This design was run with a modified .lib file in place of the original IHP SG13G2 PDK's. Gate delays, capacitances and power were changed (see the excerpt below), so these are not the results of the original IHP SG13G2. The PDK's .lef, .gds and wire RC files are unchanged.

$ cat config.mk
export PLATFORM = ihp-sg13g2
export DESIGN_NAME = data_memory
export DESIGN_NICKNAME = d
export VERILOG_FILES = /design/src/rtl/data_memory.sv
export SDC_FILE = /design/constraint.sdc
export NUM_CORES = 2
export LEC_CHECK = 0
export ABC_AREA = 1
export BUFFER_PORTS_ARGS = -buffer_cell sg13g2_buf_2
export CORE_MARGIN = 22
export CORE_UTILIZATION = 26
export CTS_CLUSTER_DIAMETER = 60
export CTS_CLUSTER_SIZE = 4
export DETAILED_ROUTE_END_ITERATION = 12
export GPL_TIMING_DRIVEN = 0
export LIB_FILES = /design/modified/sg13g2_stdcell_typ_1p20V_25C.lib
export PLACE_DENSITY_LB_ADDON = 0.12
export SYNTH_ARGS = -nofsm -noshare
export SYNTH_HDL_FRONTEND = slang
export SYNTH_SLANG_ARGS = --single-unit
$ cat constraint.sdc
create_clock -name clk -period 0.8 [get_ports clk]
set_input_delay 0.04 -clock clk [delete_from_list [all_inputs] [get_ports clk]]
set_output_delay 0.04 -clock clk [all_outputs]
set_load 0.005 [all_outputs]
$ cat src/rtl/data_memory.sv
// 64 x 32-bit word RAM: combinational read, synchronous write,
// async active-low reset clears every word.
// Ports (positional order fixed): RD read data, WD write data,
// A byte address (word = A[7:2]), WE write enable, clk, rst (active-low).
module data_memory #(
  parameter int DATA_WIDTH = 32,
  parameter int ADDR_WIDTH = 8,
  parameter int DEPTH      = 2 ** (ADDR_WIDTH - 2)
) (
  output logic [DATA_WIDTH-1:0] RD,
  input  logic [DATA_WIDTH-1:0] WD,
  input  logic [ADDR_WIDTH-1:0] A,
  input  logic                  WE,
  input  logic                  clk,
  input  logic                  rst
);

  logic [DATA_WIDTH-1:0] mem [DEPTH];
  logic [ADDR_WIDTH-3:0] widx;

  // Byte offset bits carry no meaning: no lanes, no trap.
  logic unused_lo;
  assign unused_lo = ^A[1:0];

  assign widx = A[ADDR_WIDTH-1:2];

  // No bypass: RD shows the stored word until the edge commits WD.
  assign RD = mem[widx];

  always_ff @(posedge clk or negedge rst) begin
    if (!rst) begin
      for (int i = 0; i < DEPTH; i++) begin
        mem[i] <= '0;
      end
    end else if (WE) begin
      mem[widx] <= WD;
    end
  end

endmodule

$ cat ihp-sg13g2_excerpts/config.mk
# Excerpt of ihp-sg13g2/config.mk
# A value set with ?= is a default, which the design's own settings replace.
export DONT_USE_CELLS += \
sg13g2_lgcp_1 \
sg13g2_sighold \
sg13g2_slgcp_1 \
sg13g2_dfrbp_2
export MIN_ROUTING_LAYER    ?= Metal2
export MAX_ROUTING_LAYER    ?= Metal5
$ cat ihp-sg13g2_excerpts/tech.lef
# Excerpt of ihp-sg13g2/lef/sg13g2_tech.lef
LAYER Metal2
  TYPE ROUTING ;
  DIRECTION VERTICAL ;
  PITCH 0.48 ;
  WIDTH 0.20 ;
END Metal2
LAYER Metal3
  TYPE ROUTING ;
  DIRECTION HORIZONTAL ;
  PITCH 0.42 ;
  WIDTH 0.20 ;
END Metal3
LAYER Metal4
  TYPE ROUTING ;
  DIRECTION VERTICAL ;
  PITCH 0.48 ;
  WIDTH 0.20 ;
END Metal4
LAYER Metal5
  TYPE ROUTING ;
  DIRECTION HORIZONTAL ;
  PITCH 0.42 ;
  WIDTH 0.20 ;
END Metal5
# Excerpt of ihp-sg13g2/lef/sg13g2_stdcell.lef
SITE CoreSite
  CLASS CORE ;
  SIZE 0.48 BY 3.78 ;
END CoreSite
$ cat ihp-sg13g2_excerpts/setRC.tcl
# Excerpt of ihp-sg13g2/setRC.tcl
# kohm/um and pF/um, for estimates until the routed wires are extracted.
set_layer_rc -layer Metal2 -resistance 2.53519E-03 -capacitance 1.69121E-04
set_layer_rc -layer Metal3 -resistance 1.54329E-03 -capacitance 1.82832E-04
set_layer_rc -layer Metal4 -resistance 6.31424E-04 -capacitance 1.66454E-04
set_layer_rc -layer Metal5 -resistance 6.84051E-04 -capacitance 8.57431E-05
set_wire_rc -signal -resistance 2.07259E-03 -capacitance 1.73072E-04
set_wire_rc -clock -resistance 2.48603E-03 -capacitance 1.44812E-04
$ cat ihp-sg13g2_excerpts/modified/cells.lib
/* Modified .lib (not the original IHP SG13G2 values) */
/* An excerpt, not the whole library; the values are the modified ones that the flow read. It holds,
   for a selection of cell families, the type with the most instances after synthesis. Some cells of
   the worst setup path after synthesis are included. Delay tables are given for some arcs of that
   path, cut to the rows and columns near its slews and loads. Where several tables fit an arc's
   edges, the slowest sets its delay; tables that set no delay on this path are left out. The other
   tables are samples, cut to their first index points. Other cells, attributes and tables are
   omitted. */
/* /design/modified/sg13g2_stdcell_typ_1p20V_25C.lib (modified) */
library (sg13g2_stdcell_typ_1p20V_25C) {
  delay_model : table_lookup;
  capacitive_load_unit (1,pf);
  leakage_power_unit : "1pW";
  time_unit : "1ns";
  voltage_unit : "1V";
  input_threshold_pct_fall : 50;
  input_threshold_pct_rise : 50;
  nom_voltage : 1.2;
  output_threshold_pct_fall : 50;
  output_threshold_pct_rise : 50;
  slew_lower_threshold_pct_fall : 20;
  slew_lower_threshold_pct_rise : 20;
  slew_upper_threshold_pct_fall : 80;
  slew_upper_threshold_pct_rise : 80;
  power_lut_template (POWER_7x7ds1) {
    variable_1 : input_transition_time;
    variable_2 : total_output_net_capacitance;
  }
  lu_table_template (TIMING_DELAY_7x7ds1) {
    variable_1 : input_net_transition;
    variable_2 : total_output_net_capacitance;
  }
  power_lut_template (passive_POWER_7x1ds1) {
    variable_1 : input_transition_time;
  }
  cell (sg13g2_a21oi_1) {
    area : 9.072;
    cell_leakage_power : 109.898;
    pin (Y) {
      direction : "output";
      function : "!((A1*A2)+B1)";
      max_capacitance : 0.3;
      internal_power () {
        related_pin : "B1";
        rise_power (POWER_7x7ds1) {
          index_1 ("0.0186, 0.0966, 0.174");
          index_2 ("0.001, 0.0234, 0.039");
          values ( \
            "0.0029985, 0.00359676, 0.00354158", \
            "0.00291902, 0.00326401, 0.00332823", \
            "0.00312493, 0.00316166, 0.00324122" \
          );
        }
      }
    }
    pin (A1) {
      direction : "input";
      capacitance : 0.00340573;
    }
    pin (A2) {
      direction : "input";
      capacitance : 0.00344592;
    }
    pin (B1) {
      direction : "input";
      capacitance : 0.00325247;
    }
  }
  cell (sg13g2_a21oi_2) {
    area : 14.5152;
    pin (Y) {
      direction : "output";
      function : "!((A1*A2)+B1)";
      max_capacitance : 0.6;
      timing () {
        related_pin : "B1";
        timing_sense : negative_unate;
        timing_type : combinational;
        when : "(A1 * !A2)";
        cell_rise (TIMING_DELAY_7x7ds1) {
          index_1 ("0.0186, 0.0966, 0.174");
          index_2 ("0.001, 0.0468, 0.078");
          values ( \
            "0.0205016, 0.090371, 0.136543", \
            "0.0336877, 0.108341, 0.154633", \
            "0.0413961, 0.125631, 0.17246" \
          );
        }
      }
    }
    pin (A1) {
      direction : "input";
      capacitance : 0.00656874;
    }
    pin (A2) {
      direction : "input";
      capacitance : 0.00687072;
    }
    pin (B1) {
      direction : "input";
      capacitance : 0.00637332;
    }
  }
  cell (sg13g2_and2_1) {
    area : 9.072;
    cell_leakage_power : 79.8138;
    pin (X) {
      direction : "output";
      function : "(A*B)";
      max_capacitance : 0.3;
    }
    pin (A) {
      direction : "input";
      capacitance : 0.00266969;
    }
    pin (B) {
      direction : "input";
      capacitance : 0.00266293;
    }
  }
  cell (sg13g2_and2_2) {
    area : 10.8864;
    pin (X) {
      direction : "output";
      function : "(A*B)";
      max_capacitance : 0.6;
      timing () {
        related_pin : "B";
        timing_sense : positive_unate;
        timing_type : combinational;
        cell_rise (TIMING_DELAY_7x7ds1) {
          index_1 ("0.0186, 0.0966");
          index_2 ("0.001, 0.0468");
          values ( \
            "0.0483738, 0.0919621", \
            "0.0671922, 0.111176" \
          );
        }
      }
    }
    pin (A) {
      direction : "input";
      capacitance : 0.00266557;
    }
    pin (B) {
      direction : "input";
      capacitance : 0.00268088;
    }
  }
  cell (sg13g2_buf_16) {
    area : 45.36;
    pin (X) {
      direction : "output";
      function : "A";
      max_capacitance : 4.8;
      timing () {
        related_pin : "A";
        timing_sense : positive_unate;
        timing_type : combinational;
        cell_rise (TIMING_DELAY_7x7ds1) {
          index_1 ("0.0186, 0.0966, 0.174");
          index_2 ("0.001, 0.3744");
          values ( \
            "0.0436563, 0.101355", \
            "0.0730158, 0.131645", \
            "0.0920603, 0.152262" \
          );
        }
      }
    }
    pin (A) {
      direction : "input";
      capacitance : 0.0219944;
    }
  }
  cell (sg13g2_buf_8) {
    area : 23.5872;
    cell_leakage_power : 678.836;
    pin (X) {
      direction : "output";
      function : "A";
      max_capacitance : 2.4;
      timing () {
        related_pin : "A";
        timing_sense : positive_unate;
        timing_type : combinational;
        cell_fall (TIMING_DELAY_7x7ds1) {
          index_1 ("0.0186, 0.0966, 0.174");
          index_2 ("0.001, 0.1872, 0.312");
          values ( \
            "0.0491718, 0.100296, 0.128156", \
            "0.0781544, 0.130222, 0.158129", \
            "0.0974509, 0.151206, 0.179125" \
          );
        }
      }
    }
    pin (A) {
      direction : "input";
      capacitance : 0.0110499;
    }
  }
  cell (sg13g2_dfrbpq_1) {
    area : 48.9888;
    cell_leakage_power : 336.941;
    pin (Q) {
      direction : "output";
      function : "IQ";
      max_capacitance : 0.3;
      timing () {
        related_pin : "CLK";
        timing_sense : non_unate;
        timing_type : rising_edge;
        cell_rise (TIMING_DELAY_7x7ds1) {
          index_1 ("0.0186, 0.0966, 0.174");
          index_2 ("0.001, 0.0234");
          values ( \
            "0.090661, 0.128502", \
            "0.112452, 0.150627", \
            "0.12734, 0.165445" \
          );
        }
      }
    }
    pin (CLK) {
      direction : "input";
      capacitance : 0.00368367;
      internal_power () {
        rise_power (passive_POWER_7x1ds1) {
          index_1 ("0.0186, 0.0966");
          values ( \
            "0.0178958, 0.01727" \
          );
        }
      }
    }
    pin (D) {
      direction : "input";
      capacitance : 0.00188809;
    }
    pin (RESET_B) {
      direction : "input";
      capacitance : 0.00676526;
    }
    ff (IQ,IQN) {
      clear : "RESET_B'";
      clocked_on : "CLK";
      next_state : "D";
    }
  }
  cell (sg13g2_inv_1) {
    area : 5.4432;
    cell_leakage_power : 63.6332;
    pin (Y) {
      direction : "output";
      function : "!(A)";
      max_capacitance : 0.3;
      timing () {
        related_pin : "A";
        timing_sense : negative_unate;
        timing_type : combinational;
        cell_rise (TIMING_DELAY_7x7ds1) {
          index_1 ("0.0186, 0.0966, 0.174");
          index_2 ("0.001, 0.0234, 0.039");
          values ( \
            "0.0102824, 0.0424484, 0.0640685", \
            "0.0199167, 0.0636895, 0.086171", \
            "0.0247296, 0.080515, 0.105619" \
          );
        }
      }
    }
    pin (A) {
      direction : "input";
      capacitance : 0.00358431;
    }
  }
  cell (sg13g2_nand2_1) {
    area : 7.2576;
    cell_leakage_power : 52.8096;
    pin (Y) {
      direction : "output";
      function : "!(A*B)";
      max_capacitance : 0.3;
    }
    pin (A) {
      direction : "input";
      capacitance : 0.00409802;
    }
    pin (B) {
      direction : "input";
      capacitance : 0.00422893;
    }
  }
  cell (sg13g2_nand2_2) {
    area : 10.8864;
    pin (Y) {
      direction : "output";
      function : "!(A*B)";
      max_capacitance : 0.6;
      timing () {
        related_pin : "A";
        timing_sense : negative_unate;
        timing_type : combinational;
        cell_fall (TIMING_DELAY_7x7ds1) {
          index_1 ("0.0186, 0.0966");
          index_2 ("0.001, 0.0468, 0.078");
          values ( \
            "0.0172106, 0.0796619, 0.120891", \
            "0.0301718, 0.105329, 0.147058" \
          );
        }
      }
    }
    pin (A) {
      direction : "input";
      capacitance : 0.0079401;
    }
    pin (B) {
      direction : "input";
      capacitance : 0.00811264;
    }
  }
  cell (sg13g2_nor2_1) {
    area : 7.2576;
    cell_leakage_power : 82.9235;
    pin (Y) {
      direction : "output";
      function : "!(A+B)";
      max_capacitance : 0.3;
      internal_power () {
        related_pin : "B";
        rise_power (POWER_7x7ds1) {
          index_1 ("0.0186, 0.0966, 0.174");
          index_2 ("0.001, 0.0234, 0.039");
          values ( \
            "0.00231879, 0.0027525, 0.0027551", \
            "0.0022322, 0.00248956, 0.00252643", \
            "0.00239216, 0.0024666, 0.00248637" \
          );
        }
      }
    }
    pin (A) {
      direction : "input";
      capacitance : 0.00331434;
    }
    pin (B) {
      direction : "input";
      capacitance : 0.00318178;
    }
  }
  cell (sg13g2_nor2_2) {
    area : 10.8864;
    pin (Y) {
      direction : "output";
      function : "!(A+B)";
      max_capacitance : 0.3;
      timing () {
        related_pin : "B";
        timing_sense : negative_unate;
        timing_type : combinational;
        cell_fall (TIMING_DELAY_7x7ds1) {
          index_1 ("0.0186, 0.0966, 0.174");
          index_2 ("0.001, 0.0234");
          values ( \
            "0.0144227, 0.0347556", \
            "0.0282023, 0.0635464", \
            "0.0354647, 0.0823907" \
          );
        }
      }
    }
    pin (A) {
      direction : "input";
      capacitance : 0.00632562;
    }
    pin (B) {
      direction : "input";
      capacitance : 0.00610871;
    }
  }
}
(results with the modified .lib)
Use of the excerpt's cells after synthesis

Cells by type:

| cell type       | count  | total area (µm²) |
|---|---|---|
| dfrbpq_1        | 2,048  | 100,329.1 |
| nor2_1          | 1,931  | 14,014.4 |
| nand2_1         | 1,728  | 12,541.1 |
| a21oi_1         | 1,692  | 15,349.8 |
| nor2_2          | 696    | 7,576.9 |
| a21oi_2         | 612    | 8,883.3 |
| buf_8           | 515    | 12,147.4 |
| buf_16          | 189    | 8,573.0 |
| and2_1          | 64     | 580.6 |
| inv_1           | 38     | 206.8 |
| nand2_2         | 13     | 141.5 |
| and2_2          | 1      | 10.9 |
| other types (9) | 1,953  | 18,113.2 |
| all cells       | 11,480 | 198,468.1 |

Slew, load and delay along the worst setup path after synthesis

OpenSTA, ideal clock, no wires.

Path type: input to register
Input arrival: 0.0400 ns

Arcs:

| cell type | timing arc | transitions | input transition (ns) | fanout | output load (pF) | cell delay (ns) |
|---|---|---|---|---|---|---|
| buf_16    | A->X       | rise->rise  | 0.0000                | 8      | 0.0527           | 0.0446 |
| and2_2    | B->X       | rise->rise  | 0.0204                | 1      | 0.0112           | 0.0586 |
| buf_8     | A->X       | rise->rise  | 0.0232                | 4      | 0.0561           | 0.0622 |
| buf_16    | A->X       | rise->rise  | 0.0321                | 8      | 0.1187           | 0.0670 |
| nand2_2   | A->Y       | rise->fall  | 0.0340                | 1      | 0.0109           | 0.0338 |
| buf_8     | A->X       | fall->fall  | 0.0290                | 8      | 0.0510           | 0.0668 |
| nor2_2    | A->Y       | fall->rise  | 0.0271                | 1      | 0.0224           | 0.0777 |
| buf_16    | A->X       | rise->rise  | 0.0798                | 10     | 0.1472           | 0.0896 |
| buf_16    | A->X       | rise->rise  | 0.0406                | 10     | 0.0627           | 0.0615 |
| nor2_2    | B->Y       | rise->fall  | 0.0237                | 1      | 0.0062           | 0.0203 |
| a21oi_2   | B1->Y      | fall->rise  | 0.0170                | 1      | 0.0019           | 0.0216 |

Arrival time: 0.6435 ns
Data required time: 0.7326 ns
Setup slack: 0.0891 ns

(results with the modified .lib)
==> flow_summary.ini <==
[status]
outcome = finished, violations left
violations = max-fanout violations, negative setup slack

[synthesis]
synth_cells = 11480
synth_area_leaders = dfrbpq_1 51%, a21oi_1 7.7%, nor2_1 7.1%
ys_ff_latch = 2048
synthFlopType = dfrbpq_1
synth.top_cell.area_share = 0.5055
synth.largest_area_cell = dfrbpq_1
synth.most_common_cell = dfrbpq_1
synth-seq-area-share = 0.5055
synth_area_per_cell_um2 = 17.29
synth_area_um2 = 198500
syn-num-nets = 11520
synth_commonest_cells = 2048 x dfrbpq_1, 1931 x nor2_1, 1728 x nand2_1
ys_warn_count = 1
synth_cell_types = 21

[worst_setup_path]
path_class = in -> out
worstSetupStartpointType = primary input
critPathMaxFanout = 8
end_kind = primary output
cp_data_arrival_time_ps = 1530
crit_required_ps = 760

[cells_and_area]
drive_gt1_frac = 0.3146
final_nets = 14050
post-route-util = 0.3407
syn2layout_area_growth_pct = 30.38
largest_reg_flops = 2048
multi_input_area_um2 = 74580
top_regs = mem (2048)
fill_cells = 48470
largest_register = mem
final_cells = 14190
seq_area_um2 = 100300

[sta]
fin_hold_ws_ps = 84.73
drv_fanout = 27
min_period_over_period = 1.962
finClkSkew_ps = 0
slew_viol_final = 0
rsz0062_at_grt = yes
min_period_ps = 1570
setup_viol = 2431
max-slew-margin-rel = 0.7811
max_freq_mhz = 637.1
finalWorstSetupSlack_ps = -769.6
hold_viol = 0
tightest_slew_ps = 548.8

[power_and_ir_drop]
leakage_nw = 22130
irDropWorstVdd_v = 0.09355
power.density_nw_per_um2 = 2031
power_mw = 525.7

[clocking]
cts_tree = built
cts_buffers = 729
clock_latency_ps = 460
clock_path_buffers = 5
htree_num_levels = 7
clkTransAtPathRegs_ps = 20
root_buffer = buf_16
clkSinkCount = 2048

[floorplanning]
die_w_um = 917.7
dieArea_um2 = 842200
tapCellCount = 0
core_um2 = 759500
start_util = 0.2613
die_h_um = 917.7
ios = 75
rows = 230

[routing]
wl_um = 1204000
dr.pass1.iters = 8
viasPerCell = 7.979
drt_iter0_markers = 17290
antenna_left = 0
route.detailed.drc = 0
via_count = 113200
wl_per_cell_um = 84.83

[grt]
grt_overflow = 0
grt_max_degree = 17
grtUsageTotal = 0.1776
grt_pass1_wl_um = 1445000
antenna_found_initial = 137
grt_pass1_vias = 100900

[place]
place_ws_ps = -2219
dpl.cell_count = 12960
hpwl_um = 975800
port_buffers = 66
place_congestion = 0.5841

[flow_run]
drv_cap = 0

[worst_hold_path]
hp-class = in -> reg
-- layout make-up --
cell class	instances	share of cell area
diodes	105	0.002209
plain buffers	1121	0.09895
clock buffers	749	0.1313
clock inverters	62	0.001430
inverters	53	0.001767
multi-input cells	8252	0.2882
flip-flops and latches	2048	0.3878
repair buffers	1801	0.08834
-- layout by cell type, fill, tap and decap left out --
cell type and n:
dlygate4sd2_1 5, nor2_1 1836, nor3_2 11, nand2_2 160
a21oi_1 1554, a21oi_2 750, dfrbpq_1 2044, antennanp 105
inv_8 7, inv_4 3, buf_1 867, nand3_1 1503
and2_1 48, dfrbpq_2 4, buf_16 1053, buf_8 658
inv_2 21, nand2_1 1581, buf_4 359, nor2_2 791
nand4_1 1, dlygate4sd3_1 133, inv_16 2, inv_1 82
and2_2 17, buf_2 596
-- report_power, final --
part / internal (mW) / switching (mW) / total [mW]
clock network: 139 / 62.3 / 202
logic: 16.6 / 29.9 / 46.5
registers: 267 / 10.5 / 278
-- repair_timing --
action | 4_1_cts | 5_1_grt
endpoints found under the hold margin | 289 | 183
gates resized for setup | 895 | 1149
gates cloned | 0 | 0
setup buffers | 63 | 118
hold buffers | 114 | 40
setup endpoints to repair | 3910 | 2739
pin swaps | 79 | 190
-- through the flow --
step	area [um^2]	setup TNS [ps]
after global routing	258400	-142650
after floorplan	198500	0
after detailed placement	209400	-4626060
after CTS	250700	-664910
final	258800	-358860
after global placement	199100	-
-- layer usage --
metal / GRT usage / routed length [um]
Metal3: 0.2941 / 536000
Metal5: 0.01436 / 39820
Metal4: 0.05274 / 167400
Metal2: 0.3574 / 460500
-- worst max-delay path: stages --
cell,delay [ps]
buf_8,60
nor3_2,130
buf_2,150
buf_1,240
buf_2,190
buf_1,330
a21oi_2,90
and2_1,60
nand2_2,100
buf_2,100
-- cell families (layout without fill, tap and decap cells) --
kind of cell	count (synthesis)	after routing	synth area share
compound gates	2304	2304	0.1221
simple gates	5948	5948	0.2453
buf+inv	1180	3786	0.1270
other cells	0	105	0
flops	2048	2048	0.5055
-- path summary, 6_finish.rpt --
| check | to | slack, ps | cells past startpoint | start |
|---|---|---|---|---|
| min in group asynchronous | mem[1579]$_DFFE_PN0P_ | 200 | 4 | rst |
| max in group asynchronous | mem[42]$_DFFE_PN0P_ | -240 | 7 | rst |
| hold / removal | mem[192]$_DFFE_PN0P_ | 80 | 9 | A[3] |
| setup / recovery | RD[29] | -770 | 10 | A[6] |
| setup reg to reg | mem[329]$_DFFE_PN0P_ | 440 | 2 | mem[329]$_DFFE_PN0P_ |
| hold reg to reg | mem[1650]$_DFFE_PN0P_ | 170 | 2 | mem[1650]$_DFFE_PN0P_ |
(Power assumes the default switching activity.)
